**config.mk**
```make
export PLATFORM = asap7
export DESIGN_NAME = fetch_stage
export DESIGN_NICKNAME = d
export VERILOG_FILES = /design/src/rtl/cpu_pkg.sv /design/src/rtl/pc_next_sel.sv /design/src/rtl/fetch_stage.sv
export SDC_FILE = /design/constraint.sdc
export NUM_CORES = 1
export LEC_CHECK = 0
export BUFFER_PORTS_ARGS = -buffer_cell BUFx2_ASAP7_75t_R
export CORE_MARGIN = 1
export CORE_UTILIZATION = 50
export CORNER = TC
export DETAILED_ROUTE_END_ITERATION = 16
export HOLD_SLACK_MARGIN = 12.0
export PLACE_DENSITY = 0.79
export SYNTH_ARGS = -nofsm -noshare
export SYNTH_HDL_FRONTEND = slang
export SYNTH_SLANG_ARGS = --single-unit
```
**constraint.sdc**
```tcl
# times in ps, capacitances in fF
create_clock -name clk -period 380 [get_ports clk]
set_input_delay 38 -clock clk [delete_from_list [all_inputs] [get_ports clk]]
set_output_delay 38 -clock clk [all_outputs]
set_load 3 [all_outputs]
```
**src/rtl/cpu_pkg.sv**
```systemverilog
// Shared constants and state encoding for the instruction-fetch front end.
package cpu_pkg;

    localparam int CPU_ADDR_W     = 8;
    localparam int CPU_INST_W     = 32;
    localparam int CPU_IMEM_BYTES = 128;
    localparam int CPU_RESET_PC   = 0;

    typedef enum logic [1:0] {
        BOOT  = 2'd0,
        RUN   = 2'd1,
        FAULT = 2'd2
    } fetchState_t;

endpackage

```
**src/rtl/pc_next_sel.sv**
```systemverilog
// Next-PC selection: jump beats branch beats sequential, plus legality of the result.
// Stall and flush are resolved by the parent.
module pc_next_sel
    import cpu_pkg::*;
#(
    parameter int ADDR_W     = CPU_ADDR_W,
    parameter int IMEM_BYTES = CPU_IMEM_BYTES
) (
    input  logic [ADDR_W-1:0] pc,
    input  logic              jumpTaken,
    input  logic [ADDR_W-1:0] jumpTarget,
    input  logic              branchTaken,
    input  logic [ADDR_W-1:0] branchTarget,
    output logic [ADDR_W-1:0] nextPc,
    output logic              redirect,
    output logic              illegal
);

    localparam logic [ADDR_W:0] PC_STEP = (ADDR_W+1)'(4);
    localparam logic [ADDR_W:0] LAST_PC = (ADDR_W+1)'(IMEM_BYTES - 4);

    // One extra bit so a sequential step off the top of the address space
    // is seen as out of range instead of wrapping to a legal low address.
    logic [ADDR_W:0] nextPcWide;

    always_comb begin
        redirect = jumpTaken | branchTaken;
        if (jumpTaken) begin
            nextPcWide = {1'b0, jumpTarget};
        end else if (branchTaken) begin
            nextPcWide = {1'b0, branchTarget};
        end else begin
            nextPcWide = {1'b0, pc} + PC_STEP;
        end
        illegal = (nextPcWide[1:0] != 2'b00) || (nextPcWide > LAST_PC);
        nextPc  = nextPcWide[ADDR_W-1:0];
    end

endmodule

```
**src/rtl/fetch_stage.sv**
```systemverilog
// Instruction-fetch stage: PC register, BOOT/RUN/FAULT control and the IF/ID register
// in front of an asynchronous byte-addressed instruction memory.
module fetch_stage
    import cpu_pkg::*;
#(
    parameter int ADDR_W     = CPU_ADDR_W,
    parameter int INST_W     = CPU_INST_W,
    parameter int IMEM_BYTES = CPU_IMEM_BYTES,
    parameter int RESET_PC   = CPU_RESET_PC
) (
    input  logic              clk,
    input  logic              rst_n,
    input  logic              stall,
    input  logic              flush,
    input  logic              branchTaken,
    input  logic [ADDR_W-1:0] branchTarget,
    input  logic              jumpTaken,
    input  logic [ADDR_W-1:0] jumpTarget,
    output logic [ADDR_W-1:0] instAddr,
    input  logic [INST_W-1:0] instruction,
    output logic [INST_W-1:0] ifidInst,
    output logic [ADDR_W-1:0] ifidPcPlus4,
    output logic              ifidValid,
    output logic              fault,
    output logic [ADDR_W-1:0] faultAddr
);

    fetchState_t       state, stateNext;
    logic [ADDR_W-1:0] pc, pcNext;
    logic [INST_W-1:0] ifidInstNext;
    logic [ADDR_W-1:0] ifidPcPlus4Next;
    logic              ifidValidNext;
    logic              faultNext;
    logic [ADDR_W-1:0] faultAddrNext;

    logic [ADDR_W-1:0] selPc;
    logic              redirect;
    logic              illegal;
    logic [ADDR_W-1:0] pcPlus4;

    assign instAddr = pc;
    assign pcPlus4  = pc + ADDR_W'(4);

    pc_next_sel #(
        .ADDR_W     (ADDR_W),
        .IMEM_BYTES (IMEM_BYTES)
    ) u_pc_next_sel (
        .pc           (pc),
        .jumpTaken    (jumpTaken),
        .jumpTarget   (jumpTarget),
        .branchTaken  (branchTaken),
        .branchTarget (branchTarget),
        .nextPc       (selPc),
        .redirect     (redirect),
        .illegal      (illegal)
    );

    always_ff @(posedge clk or negedge rst_n) begin
        if (!rst_n) begin
            state       <= BOOT;
            pc          <= ADDR_W'(RESET_PC);
            ifidInst    <= '0;
            ifidPcPlus4 <= '0;
            ifidValid   <= 1'b0;
            fault       <= 1'b0;
            faultAddr   <= '0;
        end else begin
            state       <= stateNext;
            pc          <= pcNext;
            ifidInst    <= ifidInstNext;
            ifidPcPlus4 <= ifidPcPlus4Next;
            ifidValid   <= ifidValidNext;
            fault       <= faultNext;
            faultAddr   <= faultAddrNext;
        end
    end

    always_comb begin
        stateNext       = state;
        pcNext          = pc;
        ifidInstNext    = ifidInst;
        ifidPcPlus4Next = ifidPcPlus4;
        ifidValidNext   = ifidValid;
        faultNext       = fault;
        faultAddrNext   = faultAddr;

        case (state)
            BOOT: begin
                ifidValidNext = 1'b0;
                stateNext     = RUN;
            end
            RUN: begin
                // A redirect acts even under stall, so an illegal target faults through a stall.
                if (redirect || !stall) begin
                    if (illegal) begin
                        stateNext     = FAULT;
                        faultNext     = 1'b1;
                        faultAddrNext = selPc;
                        ifidValidNext = 1'b0;
                    end else if (redirect) begin
                        pcNext        = selPc;
                        ifidValidNext = 1'b0;
                    end else begin
                        pcNext          = selPc;
                        ifidInstNext    = instruction;
                        ifidPcPlus4Next = pcPlus4;
                        ifidValidNext   = ~flush;
                    end
                end
            end
            FAULT: begin
                ifidValidNext = 1'b0;
            end
            default: begin
                stateNext     = FAULT;
                faultNext     = 1'b1;
                ifidValidNext = 1'b0;
            end
        endcase
    end

endmodule
```
**asap7_excerpts/config.mk**
```make
# Some lines of asap7/config.mk
# The design's config.mk overrides what is set with ?=.
export DONT_USE_CELLS          = *x1p*_ASAP7* *xp*_ASAP7*
export DONT_USE_CELLS          += SDF* ICG*
export MIN_ROUTING_LAYER       ?= M2
export MIN_CLK_ROUTING_LAYER   ?= M4
export MAX_ROUTING_LAYER       ?= M7
```
**asap7_excerpts/tech.lef**
```lef
# Some lines of asap7/lef/asap7_tech_1x_201209.lef
LAYER M2
  TYPE ROUTING ;
  DIRECTION HORIZONTAL ;
  WIDTH 0.018 ;
  PITCH 0.045 0.036 ;
END M2
LAYER M3
  TYPE ROUTING ;
  DIRECTION VERTICAL ;
  PITCH 0.036 ;
  WIDTH 0.018 ;
END M3
LAYER M4
  TYPE ROUTING ;
  DIRECTION HORIZONTAL ;
  PITCH 0.048 ;
  WIDTH 0.024 ;
END M4
LAYER M5
  TYPE ROUTING ;
  DIRECTION VERTICAL ;
  PITCH 0.048 ;
  WIDTH 0.024 ;
END M5
LAYER M6
  TYPE ROUTING ;
  DIRECTION HORIZONTAL ;
  PITCH 0.064 ;
  WIDTH 0.032 ;
END M6
LAYER M7
  TYPE ROUTING ;
  DIRECTION VERTICAL ;
  PITCH 0.064 ;
  WIDTH 0.032 ;
  TYPE ROUTING ;
  DIRECTION VERTICAL ;
END M7
# Some lines of asap7/lef/asap7sc7p5t_28_R_1x_220121a.lef
SITE asap7sc7p5t
  CLASS CORE ;
  SIZE 0.054 BY 0.270 ;
END asap7sc7p5t
```
**asap7_excerpts/setRC.tcl**
```tcl
# Some lines of asap7/setRC.tcl
# kohm/um and fF/um, for estimates until the routed wires are extracted.
set_layer_rc -layer M2 -resistance 4.62311E-02 -capacitance 1.84542E-01
set_layer_rc -layer M3 -resistance 3.63251E-02 -capacitance 1.53955E-01
set_layer_rc -layer M4 -resistance 2.03083E-02 -capacitance 1.89434E-01
set_layer_rc -layer M5 -resistance 1.93005E-02 -capacitance 1.71593E-01
set_layer_rc -layer M6 -resistance 1.18619E-02 -capacitance 1.76146E-01
set_layer_rc -layer M7 -resistance 1.25311E-02 -capacitance 1.47030E-01
set_wire_rc -signal -resistance 3.23151E-02 -capacitance 1.73323E-01
set_wire_rc -clock -resistance 5.13971E-02 -capacitance 1.44549E-01
```
**asap7_excerpts/cells.lib**
```liberty
/* An excerpt, not the whole library; the values are those that the flow read. It holds, for a
   selection of cell families, the type with the most total area after synthesis of run 1. Some
   cells of the worst setup path after synthesis of run 1 are included. Delay tables are given for
   some arcs of that path, cut to the rows and columns near its slews and loads. Where several
   tables fit an arc's edges, the slowest sets its delay; tables that set no delay on this path are
   left out. The other tables are samples, cut to their first index points. Units and nominal
   conditions, the same in each file, are given once. Other cells, attributes and tables are
   omitted. */
/* asap7/lib/NLDM/asap7sc7p5t_AO_RVT_TT_nldm_211120.lib.gz */
library (asap7sc7p5t_AO_RVT_TT_nldm_211120) {
  delay_model : table_lookup;
  capacitive_load_unit (1,ff);
  leakage_power_unit : "1pW";
  time_unit : "1ps";
  voltage_unit : "1V";
  nom_temperature : 25;
  nom_voltage : 0.7;
  operating_conditions (PVT_0P7V_25C) {
    process : 1;
    temperature : 25;
    voltage : 0.7;
  }
  lu_table_template (delay_template_7x7_x1) {
    variable_1 : input_net_transition;
    variable_2 : total_output_net_capacitance;
  }
  cell (AO21x1_ASAP7_75t_R) {
    area : 0.08748;
    leakage_power () {
      value : 121.333;
    }
    pin (Y) {
      direction : output;
      function : "(A1 * A2) + (B)";
      max_capacitance : 46.08;
      timing () {
        related_pin : "B";
        timing_sense : positive_unate;
        timing_type : combinational;
        when : "(!A1 * A2)";
        cell_fall (delay_template_7x7_x1) {
          index_1 ("10, 20");
          index_2 ("0.72, 1.44, 2.88");
          values ( \
            "22.0584, 25.1099, 30.3734", \
            "24.6174, 27.6486, 32.9208" \
          );
        }
      }
    }
    pin (A1) {
      direction : input;
      capacitance : 0.556025;
    }
    pin (A2) {
      direction : input;
      capacitance : 0.57002;
    }
    pin (B) {
      direction : input;
      capacitance : 0.570737;
    }
  }
}
/* asap7/lib/NLDM/asap7sc7p5t_INVBUF_RVT_TT_nldm_220122.lib.gz */
library (asap7sc7p5t_INVBUF_RVT_TT_nldm_211120) {
  lu_table_template (delay_template_7x7_x1) {
    variable_1 : input_net_transition;
    variable_2 : total_output_net_capacitance;
  }
  cell (BUFx2_ASAP7_75t_R) {
    area : 0.0729;
    pin (Y) {
      direction : output;
      function : "A";
      max_capacitance : 92.16;
      timing () {
        related_pin : "A";
        timing_sense : positive_unate;
        timing_type : combinational;
        cell_fall (delay_template_7x7_x1) {
          index_1 ("20, 40");
          index_2 ("5.76, 11.52");
          values ( \
            "32.0155, 41.7962", \
            "38.7057, 48.4234" \
          );
        }
      }
    }
    pin (A) {
      direction : input;
      capacitance : 0.534279;
    }
  }
  cell (INVx1_ASAP7_75t_R) {
    area : 0.04374;
    leakage_power () {
      value : 51.1588;
    }
    pin (Y) {
      direction : output;
      function : "!A";
      max_capacitance : 46.08;
    }
    pin (A) {
      direction : input;
      capacitance : 0.619928;
    }
  }
}
/* asap7/lib/NLDM/asap7sc7p5t_OA_RVT_TT_nldm_211120.lib.gz */
library (asap7sc7p5t_OA_RVT_TT_nldm_211120) {
  lu_table_template (delay_template_7x7_x1) {
    variable_1 : input_net_transition;
    variable_2 : total_output_net_capacitance;
  }
  cell (OA21x2_ASAP7_75t_R) {
    area : 0.10206;
    leakage_power () {
      value : 177.822;
    }
    pin (Y) {
      direction : output;
      function : "(A1 * B) + (A2 * B)";
      max_capacitance : 92.16;
      timing () {
        related_pin : "B";
        timing_sense : positive_unate;
        timing_type : combinational;
        when : "(A1 * !A2)";
        cell_rise (delay_template_7x7_x1) {
          index_1 ("5, 10, 20, 40");
          index_2 ("1.44, 2.88");
          values ( \
            "21.7928, 25.4705", \
            "22.9436, 26.6196", \
            "25.2324, 28.9025", \
            "29.2952, 33.0099" \
          );
        }
      }
    }
    pin (A1) {
      direction : input;
      capacitance : 0.554684;
    }
    pin (A2) {
      direction : input;
      capacitance : 0.584891;
    }
    pin (B) {
      direction : input;
      capacitance : 0.572654;
    }
  }
}
/* asap7/lib/NLDM/asap7sc7p5t_SEQ_RVT_TT_nldm_220123.lib */
library (asap7sc7p5t_SEQ_RVT_TT_nldm_220123) {
  lu_table_template (delay_template_7x7) {
    variable_1 : input_net_transition;
    variable_2 : total_output_net_capacitance;
  }
  power_lut_template (passive_power_template_7x1) {
    variable_1 : input_transition_time;
  }
  cell (DFFASRHQNx1_ASAP7_75t_R) {
    area : 0.37908;
    leakage_power () {
      value : 288.555;
    }
    pin (QN) {
      direction : output;
      function : "IQN";
      max_capacitance : 46.08;
      timing () {
        related_pin : "CLK";
        timing_sense : non_unate;
        timing_type : rising_edge;
        cell_fall (delay_template_7x7) {
          index_1 ("5, 10, 20");
          index_2 ("2.88, 5.76");
          values ( \
            "67.2161, 80.6453", \
            "68.9454, 82.3745", \
            "72.3062, 85.7377" \
          );
        }
      }
    }
    pin (CLK) {
      direction : input;
      capacitance : 0.462899;
      internal_power () {
        when : "(!D * !RESETN * !SETN * !QN)";
        rise_power (passive_power_template_7x1) {
          index_1 ("5, 10, 20");
          values ( \
            "0.267014, 0.264108, 0.259228" \
          );
        }
      }
    }
    pin (D) {
      direction : input;
      capacitance : 0.561679;
    }
    pin (RESETN) {
      direction : input;
      capacitance : 0.73979;
    }
    pin (SETN) {
      direction : input;
      capacitance : 1.07945;
    }
    ff (IQN,IQNN) {
      clear : "!SETN";
      clocked_on : "CLK";
      next_state : "!D";
      preset : "!RESETN";
    }
  }
}
/* asap7/lib/NLDM/asap7sc7p5t_SIMPLE_RVT_TT_nldm_211120.lib.gz */
library (asap7sc7p5t_SIMPLE_RVT_TT_nldm_211120) {
  cell (AND3x1_ASAP7_75t_R) {
    area : 0.08748;
    leakage_power () {
      value : 100.76;
    }
    pin (Y) {
      direction : output;
      function : "(A * B * C)";
      max_capacitance : 46.08;
    }
    pin (A) {
      direction : input;
      capacitance : 0.589755;
    }
    pin (B) {
      direction : input;
      capacitance : 0.553015;
    }
    pin (C) {
      direction : input;
      capacitance : 0.55229;
    }
  }
}
```
# ---- Use of the excerpt's cells after synthesis of run 1
# lib_cell count area_um2
set synth_cells_by_type {}
lappend synth_cells_by_type {DFFASRHQNx1 60 22.745}
lappend synth_cells_by_type {AND3x1 39 3.412}
lappend synth_cells_by_type {INVx1 64 2.799}
lappend synth_cells_by_type {AO21x1 29 2.537}
lappend synth_cells_by_type {OA21x2 13 1.327}
lappend synth_cells_by_type {BUFx2 9 0.656}
lappend synth_cells_by_type {{other types (23)} 93 9.885}
lappend synth_cells_by_type {total 307 43.361}

# ---- Cell delays on the worst setup path before layout of run 1
# OpenSTA, ideal clock, no wires.
dict set report synth_launch {
  path_type {reg-to-reg}
  launch_clock_arrival_ps 0.0
}
# lib_cell pins edges input_transition_ps output_load_fF cell_delay_ps t_out_ps
set synth_path_arcs {}
lappend synth_path_arcs {DFFASRHQNx1 {CLK to QN} {rise to fall} 0.0 4.51 73.1 73.1}
lappend synth_path_arcs {OR5x1 {B to Y} {fall to fall} 48.5 2.12 57.5 130.6}
lappend synth_path_arcs {AND3x2 {C to Y} {fall to fall} 26.7 1.70 25.9 156.5}
lappend synth_path_arcs {AO21x1 {B to Y} {fall to fall} 10.2 1.67 26.0 182.5}
lappend synth_path_arcs {AO21x1 {A2 to Y} {fall to fall} 16.2 2.51 29.1 211.5}
lappend synth_path_arcs {BUFx2 {A to Y} {fall to fall} 21.5 6.88 34.4 246.0}
lappend synth_path_arcs {NAND2x1 {B to Y} {fall to rise} 27.4 0.57 14.2 260.1}
lappend synth_path_arcs {OA21x2 {B to Y} {rise to rise} 16.9 0.56 22.3 282.4}
dict set report synth_path_end {
  arrival_ps 282.4
  required_time_ps 361.1
  slack_ps 78.7
}

==> metrics, run 1 <==
status=finished clean; WHS=17.44 ps; Layout area overhead=35.47%; Final Hold Vio Count=0; sequential fraction of the synthesis area=a little over half; core area=84.77 um^2; critical path capture point type=flip-flop; Layout Nets=around 570; Worst R2R Start=instAddr[4]$_DFFE_PN0P_; Yosys reg bits=60; Setup crit start kind=flip-flop; M2 Use GR=about a fifth; CTS buffer count=9; I/O Buffers=roughly 110; H-Tree Depth=3; number of setup violations in the final report=0; cts hold-fix bufs=37; first-pass GRT wire length=1519 um; CTS tree=done; worst-path fanout max=26; crit path kind=reg2reg; Post CTS Setup Buffer Count=0; initial drt markers=119; Final Critical Period=roughly 330 ps; critical path's top delay family=simple AND/OR/NAND/NOR gates; hold wc startpoint=jumpTarget[4]; peak supply drop=between 0.0015 and 0.002 V; syn_area_per_cell=0.1412 um^2; vias in the first global route=3304; crit path DAT=375 ps; CTS Sinks=60; CP bufs+invs=1; Detail Route Antenna Nets=0; Least-Margin Pin Slew=around 260 ps; DIE AREA=between 100 and 150 um^2; CP Launch Point=instAddr[4]$_DFFE_PN0P_; Post-Route WL=952 um; largest net degree at the start of global routing=about 60; max-slew violations=0; All-Layer GR Usage=9.330%; grt total ovfl=0; Final HPWL DP=between 700 and 800 um; clk_skew=roughly 5.4 ps; warnings from Yosys=1; cells after synthesis=a little over 300; Vias=3468; Initial Util=between 50% and 60%; post-CTS sizing=0; M3 Usage GRT=~18%; routability cong.=between 0.5 and 0.6; average routed wire per standard cell=roughly 1.6 um; LEAKAGE=0.04943 uW; drt pass-1 iters=4; Post-route DRC=0; maximum capacitance violations=0; GR peak layer=M2; crit path max-delay cell type=DFFASRHQNx1; Worst-Skew Late Latency=about 62 ps; layout cell share with drive strength beyond 1=44.59%; Max clock buf depth=2; row count=34; P per Cell Area=4707 mW/mm^2; Worst-path clk slew=between 30 and 40 ps; DR vias/cell=about 6; Pwr Total=around 280 uW; clk root buf=BUFx2; Worst Path Required=424 ps; Top Ports=roughly 110; RSZ-0062 raised after global routing=no; max incr delay on CP=approximately 76 ps; worst path cell trace=OR5x1 -> AND3x2 -> AO21x1 -> AND3x2 -> BUFx6f -> AND3x1 -> AO21x1; die extent in x=between 10 and 15 um; n_diodes=0; final setup TNS=0 ps; chip height=~11 um; HP Class=in2reg; maximum clock rate=about 3000 MHz; Netlist cell types=29; Final period util=between 80% and 90%; Slew HR=19.83%; M4 Track Usage GR=4.080%; mapped cell area=43.36 um^2
[where the power goes]
group	total [uW]	leakage (uW)	switching, uW	internal (uW)
Sequential	110	0.00914	0	110
Clock	130	0.00181	68.7	61.5
Combinational	36.3	0.0385	19.6	16.7
Total	277	0.0494	88.3	188
[worst paths after layout]
path / end / slack [ps] / depth (start not counted)
max: ifidInst[16]$_DFFE_PN0P_ / 50 / 7
min: faultAddr[4]$_DFFE_PN0P_ / 17 / 3
max reg2reg: ifidInst[16]$_DFFE_PN0P_ / 50 / 7
min reg2reg: ifidPcPlus4[0]$_DFFE_PN0P_ / 67 / 2
max in group asynchronous: instAddr[0]$_DFFE_PN0P_ / 304 / 1
min in group asynchronous: ifidInst[30]$_DFFE_PN0P_ / 27 / 1
[synthesized netlist by cell type]
library cell	number	area (um^2)
INVx1	64	2.799
DFFASRHQNx1	60	22.74
AND3x1	39	3.412
AO21x1	29	2.537
AO21x2	20	2.041
AND2x2	16	1.400
NAND2x1	13	1.137
OA21x2	13	1.327
BUFx2	9	0.6561
BUFx6f	8	1.166
OR3x1	5	0.4374
OAI21x1	4	0.4666
OR2x2	4	0.3499
NOR2x1	3	0.2624
AND3x2	2	0.2041
AO221x1	2	0.2916
BUFx4f	2	0.2333
OR4x1	2	0.2041
XNOR2x2	2	0.3208
AO22x1	1	0.1312
AO32x1	1	0.1166
AOI21x1	1	0.1166
AOI22x1	1	0.1458
BUFx12f	1	0.2624
NAND3x1	1	0.1604
OA211x2	1	0.1166
OR5x1	1	0.1166
TIEHIx1	1	0.04374
XOR2x2	1	0.1604
[state kept, by name, summed over array words and instances (netlist names)]
| signal | count |
|---|---|
| fault | 1 |
| ifidPcPlus4 | 8 |
| state | 2 |
| instAddr | 8 |
| faultAddr | 8 |
| ifidInst | 32 |
| ifidValid | 1 |
[cell usage in the layout (no fill, tap or decap), types with 13 or more instances in the layout]
master       synthesis  layout
AND2x2              16      16
AND3x1              39      39
AO21x1              29      29
AO21x2              20      20
BUFx2                9     159
DFFASRHQNx1         60      60
INVx1               64      64
NAND2x1             13      13
OA21x2              13      13
TIEHIx1              1      60
[routing by layer]
metal,up-vias,routed length (um)
M7,-,0
M6,0,0
M5,0,49
M4,61,141
M3,284,426
M2,1795,335
M1,1328,-
[tightest hold or removal path, cell delays in order]
cell	delay [ps]
BUFx2	15
OA21x2	24
OA21x2	22
[through the flow]
stage / std cells / utilization (%) / cell area, um^2 / worst slack, ps
final: 586 / 69.30 / 58.74 / 49.64
after global routing: 586 / 69.30 / 58.74 / 40.04
after CTS: 585 / 69.21 / 58.67 / 51.77
after detailed placement: 533 / 64.24 / 54.46 / 54.35
after global placement: 533 / 64.24 / 54.46 / 55.92
after floorplan: 366 / - / 45.94 / 78.73
[layout make-up]
| class | count | area [um^2] |
|---|---|---|
| fillers | 481 | 26.03 |
| flip-flops and latches | 60 | 22.74 |
| multi-input cells | 162 | 15.45 |
| repair buffers | 157 | 11.62 |
| inverters | 64 | 2.799 |
| tie cells | 60 | 2.624 |
| well taps | 68 | 1.983 |
| clock buffers | 13 | 1.341 |
| clock inverters | 2 | 0.1750 |
[cell families (layout without fill, tap and decap cells)]
kind of cell | after synthesis | after routing | synth area share, %
AND/OR/NAND/NOR | 86 | 86 | 17.72
buffers and inverters | 84 | 236 | 11.80
AO/OA/AOI/OAI | 73 | 73 | 16.81
flip-flops | 60 | 60 | 52.45
XOR/XNOR | 3 | 3 | 1.110
other | 1 | 60 | 0.1009
Note: power is estimated with default switching activity, not from simulation.
==> run 2: changes to the inputs <==
--- a/config.mk
+++ b/config.mk
@@ -5,7 +5,7 @@
 export SDC_FILE = /design/constraint.sdc
 export NUM_CORES = 1
 export LEC_CHECK = 0
-export BUFFER_PORTS_ARGS = -buffer_cell BUFx2_ASAP7_75t_R
+export BUFFER_PORTS_ARGS = -buffer_cell BUFx3_ASAP7_75t_R
 export CORE_MARGIN = 1
 export CORE_UTILIZATION = 50
 export CORNER = TC
==> metrics, run 2 (synthesized netlist as in run 1, its figures left out) <==
worst setup margin=~33 ps; Finished Layout Cells=between 500 and 600; most frequent CP cell=AND3x2; Final HPWL DP=701.2 um; Layout Nets=about 570; Slew HR=about two fifths; R2R setup slack=about 33 ps; crit path kind=reg2reg; crit path max-delay cell type=DFFASRHQNx1; row count=34; commonest non-fill, non-tap cell in the layout=BUFx3; Top Ports=approximately 110; CTS Sinks=60; Final period util=91.26%; vias in the first global route=about 3300; clk_skew=5.235 ps; Vias=~3500; Post-route DRC=0; critical path capture point type=flip-flop; CP bufs+invs=0; Max clock buf depth=2; crit path DAT=around 390 ps; layout cell share with drive strength beyond 1=44.16%; clk root buf=BUFx2; H-Tree Depth=3; CTS buffer count=9; max reg flops=32; n_diodes=0; Post-Route WL=997 um; M3 WL=roughly 480 um; Reg with most FFs=ifidInst; routability cong.=approximately 0.54; CTS tree=done; placed insts=529; critical path's top delay family=simple AND/OR/NAND/NOR gates; first-pass GRT wire length=1582 um; footprint of the multi-input gates=15.45 um^2; number of setup violations in the final report=0; maximum clock rate=2883 MHz; Pwr Total=~270 uW; final setup TNS=0 ps; largest net degree at the start of global routing=between 60 and 70; Detail Route Antenna Nets=0; Worst Path Required=between 400 and 500 ps; I/O Buffers=roughly 110; drt pass-1 iters=4; chip height=roughly 11 um; Worst-path clk slew=around 30 ps; # fillers=453; peak supply drop=about 0.0015 V; average routed wire per standard cell=approximately 1.7 um; LEAKAGE=0.05414 uW; max-slew violations=0; All-Layer GR Usage=about 10%; Initial Util=51.15%; M2 wire length=345 um; worst-path fanout max=38; commonest cells after routing, fill and taps aside=BUFx3, INVx1, DFFASRHQNx1, TIEHIx1, BUFx2; M4 routed WL=roughly 140 um; grt total ovfl=0; maximum capacitance violations=0; RSZ-0062 raised after global routing=no; Worst-Skew Late Latency=approximately 60 ps; Final Critical Period=346.8 ps; P per Cell Area=between 4000 and 5000 mW/mm^2; initial drt markers=130; Least-Margin Pin Slew=188.3 ps; Place WS=48.40 ps; HP Class=in2async; core area=about 85 um^2; worst path cell trace=OR5x1 -> AND3x2 -> AO21x1 -> AND3x2 -> AND3x1 -> AO21x2; register area=22.74 um^2; Layout area overhead=38.20%; max incr delay on CP=just over 80 ps; DR vias/cell=between 6 and 7; Setup crit start kind=flip-flop; status=finished clean; Final Hold Vio Count=0; die extent in x=roughly 11 um; DIE AREA=around 130 um^2
==> run 2: stage by stage <==
step | hold slack [ps] | util (%) | cell area (um^2)
floorplan | 16.84 | - | 45.94
detailed placement | 49.11 | 65.74 | 55.72
finish | 15.42 | 70.69 | 59.92
global route | 12.50 | 70.69 | 59.92
global placement | 48.92 | 65.74 | 55.72
CTS | 14.73 | 70.61 | 59.85
==> run 2: worst paths after layout <==
path                                       startpoint                         end  cells after the start
setup / recovery              instAddr[3]$_DFFE_PN0P_    ifidInst[10]$_DFFE_PN0P_                      6
max in group asynchronous                       rst_n    faultAddr[5]$_DFFE_PN0P_                      2
min in group clk                        jumpTarget[4]    faultAddr[4]$_DFFE_PN0P_                      3
hold / removal                                  rst_n     ifidInst[3]$_DFFE_PN0P_                      2
setup reg to reg              instAddr[3]$_DFFE_PN0P_    ifidInst[10]$_DFFE_PN0P_                      6
hold reg to reg            ifidPcPlus4[0]$_DFFE_PN0P_  ifidPcPlus4[0]$_DFFE_PN0P_                      2
==> run 2: area by class of cell <==
| type | instances | share of cell area, % |
|---|---|---|
| Sequential cell | 60 | 37.96 |
| Timing Repair Buffer | 154 | 21.63 |
| Multi-Input combinational cell | 162 | 25.79 |
| Inverter | 64 | 4.672 |
| Clock inverter | 1 | 0.1217 |
| Tie cell | 60 | 4.380 |
| Tap cell | 68 | 3.309 |
| Clock buffer | 13 | 2.141 |
==> run 2: report_power, final <==
part | switching (uW) | internal (uW) | total (uW)
logic | 20.1 | 20.0 | 40.1
registers | 0 | 110 | 110
clock network | 63.2 | 55.7 | 119
==> run 2: timing repair <==
action,4_1_cts,5_1_grt
setup buffers,0,0
hold buffers,38,1
hold endpoints to repair,91,2
gates resized for setup,0,0
==> run 2: worst register-to-register path: cells and delay by family (launching register included) <==
family	cells	stage delay [ps]
AND/OR/NAND/NOR	4	206
flip-flops	1	83
AO/OA/AOI/OAI	2	41
==> run 2: layer usage <==
metal	share of wire, %	track usage, %	vias up
M2	35	22.30	1875
M1	-	-	1321
M7	0	0	-
M6	0	0	0
M3	48	18.91	283
M4	14	4.497	57
M5	4.0	2.898	0
==> run 3: changes to the inputs <==
--- a/config.mk
+++ b/config.mk
@@ -7,11 +7,11 @@
 export LEC_CHECK = 0
 export BUFFER_PORTS_ARGS = -buffer_cell BUFx3_ASAP7_75t_R
 export CORE_MARGIN = 1
-export CORE_UTILIZATION = 50
+export CORE_UTILIZATION = 47
 export CORNER = TC
 export DETAILED_ROUTE_END_ITERATION = 16
 export HOLD_SLACK_MARGIN = 12.0
-export PLACE_DENSITY = 0.79
+export PLACE_DENSITY = 0.78
 export SYNTH_ARGS = -nofsm -noshare
 export SYNTH_HDL_FRONTEND = slang
 export SYNTH_SLANG_ARGS = --single-unit
==> constraint.sdc (replaced) <==
# times in ps, capacitances in fF
create_clock -name clk -period 310 [get_ports clk]
set_input_delay 31 -clock clk [delete_from_list [all_inputs] [get_ports clk]]
set_output_delay 31 -clock clk [all_outputs]
set_load 3 [all_outputs]
==> metrics, run 3 (synthesized netlist as in run 1, its figures left out) <==
Worst-Skew Late Latency=~63 ps; drt pass-1 iters=3; placed insts=about 540; n_diodes=0; Detail Route Antenna Nets=0; first-pass GRT wire length=between 1500 and 2000 um; Final Critical Period=302.4 ps; critical path capture point type=flip-flop; maximum clock rate=between 3000 and 4000 MHz; DIE AREA=about 130 um^2; most frequent CP cell=AND3x2; crit path max-delay cell type=DFFASRHQNx1; Post-route DRC=0; peak supply drop=0.001827 V; max reg flops=32; grt total ovfl=0; commonest non-fill, non-tap cell in the layout=BUFx3; crit path DAT=~360 ps; M3 Usage GRT=between 10% and 20%; Final Hold Vio Count=0; clk root buf=BUFx2; CTS Sinks=60; Setup crit start kind=flip-flop; initial drt markers=92; Max clock buf depth=2; row count=35; Initial Util=between 40 and 50%; final setup TNS=0 ps; Reg2Reg Depth=7; clk_skew=between 6 and 7 ps; CTS tree=done; Post CTS Setup Buffer Count=0; Final period util=approximately 98%; Final HPWL DP=approximately 720 um; design area=approximately 64 um^2; WHS Endpoint=faultAddr[3]$_DFFE_PN0P_; I/O Buffers=111; R2R setup slack=~7.6 ps; Worst Path Required=around 370 ps; M4 Track Usage GR=under 10%; Placed Area=between 50 and 60 um^2; hold depth=3; routability cong.=roughly 0.54; largest net degree at the start of global routing=between 50 and 60; fin util=a little over two thirds; commonest cells after routing, fill and taps aside=BUFx3, BUFx2, INVx1; worst-path fanout max=30; R2R Path End=ifidInst[5]$_DFFE_PN0P_; chip height=11.61 um; Vias=about 3800; core area=around 90 um^2; LEAKAGE=0.05834 uW; Slew HR=42.94%; die extent in x=11.61 um; Reg with most FFs=ifidInst; crit path kind=reg2reg; Layout Nets=a little over 600; number of setup violations in the final report=0; layout cell share with drive strength beyond 1=~49%; Least-Margin Pin Slew=roughly 180 ps; M2 Use GR=~23%; Worst-path clk slew=34 ps; HP Class=in2reg; max incr delay on CP=69 ps; Top Ports=112; worst path cell trace=OR5x1 -> AND3x2 -> AO21x1 -> AND3x2 -> BUFx6f -> AND3x1 -> AO21x2; RSZ-0062 raised after global routing=no; Layout area overhead=46.77%; H-Tree Depth=3; CTS buffer count=9; # fillers=around 450; GR peak layer=M2; P per Cell Area=around 5400 mW/mm^2; vias in the first global route=about 3600; DR vias/cell=5.930; status=finished clean; All-Layer GR Usage=under 10%; max-slew violations=0; average routed wire per standard cell=1.724 um; Finished Layout Cells=around 630; maximum capacitance violations=0; Worst R2R Start=instAddr[5]$_DFFE_PN0P_; Post-Route WL=about 1100 um; hold wc startpoint=jumpTaken
[run 3: changes by cell type in the layout (fill, tap and decap cells not counted)]
| cell | change |
|---|---|
| INVx3 | +1 |
| BUFx10 | -1 |
| AO21x2 | +1 |
| INVx4 | +2 |
| BUFx3 | +5 |
| BUFx6f | +1 |
| AO21x1 | -1 |
| INVx5 | +1 |
| BUFx2 | +40 |
[run 3: final cells by class]
| cell class | count | area, um^2 | area share, % |
|---|---|---|---|
| multi-input cells | 162 | 15.47 | 24.31 |
| clock inverters | 5 | 0.4228 | 0.6644 |
| tie cells | 60 | 2.624 | 4.124 |
| flip-flops and latches | 60 | 22.74 | 35.74 |
| repair buffers | 201 | 16.53 | 25.98 |
| inverters | 64 | 2.799 | 4.399 |
| well taps | 70 | 2.041 | 3.207 |
| clock buffers | 11 | 1.006 | 1.581 |
[run 3: repair_timing]
action | in CTS | in global routing
resized for setup | 0 | 1
endpoints found under the setup margin | 0 | 5
hold buffers | 70 | 10
hold endpoints to repair | 99 | 9
[run 3: critical path: cells and delay by family (launching register included)]
family / cells / cell delay, ps
simple gates: 4 / 139
flops: 1 / 69
compound gates: 2 / 54
buf+inv: 1 / 26
[run 3: layer usage]
| metal | up-vias | wire length, um |
|---|---|---|
| M1 | 1417 | - |
| M3 | 302 | 521 |
| M4 | 60 | 128 |
| M7 | - | 0 |
| M5 | 0 | 54 |
| M2 | 1975 | 387 |
| M6 | 0 | 0 |
[run 3: worst max path at each step]
| stage | cells after the start | start | endpoint |
|---|---|---|---|
| 6_report | 7 | instAddr[5]$_DFFE_PN0P_ | ifidInst[5]$_DFFE_PN0P_ |
| 5_1_grt | 7 | instAddr[5]$_DFFE_PN0P_ | ifidInst[0]$_DFFE_PN0P_ |
| 2_1_floorplan | 7 | instAddr[3]$_DFFE_PN0P_ | faultAddr[4]$_DFFE_PN0P_ |
| 4_1_cts | 6 | instAddr[5]$_DFFE_PN0P_ | faultAddr[5]$_DFFE_PN0P_ |
| 3_5_place_dp | 6 | instAddr[5]$_DFFE_PN0P_ | faultAddr[5]$_DFFE_PN0P_ |
| 3_3_place_gp | 6 | instAddr[5]$_DFFE_PN0P_ | faultAddr[3]$_DFFE_PN0P_ |
[run 3: where the power goes]
group | leakage (uW) | total, uW | switching [uW] | internal, uW
clock network | 0.00158 | 147 | 89.2 | 58.1
logic | 0.0476 | 58.9 | 27.4 | 31.4
registers | 0.00914 | 135 | 0 | 135
[run 3: stage by stage]
stage	total power (uW)	hold WS, ps	setup slack, ps
2_1_floorplan	159.1	9.837	8.733
3_3_place_gp	180.1	42.06	15.27
3_5_place_dp	180.6	42.57	6.958
4_1_cts	339.8	12.33	1.177
5_1_grt	354.2	15.25	6.704
6_report	340.8	19.26	7.576
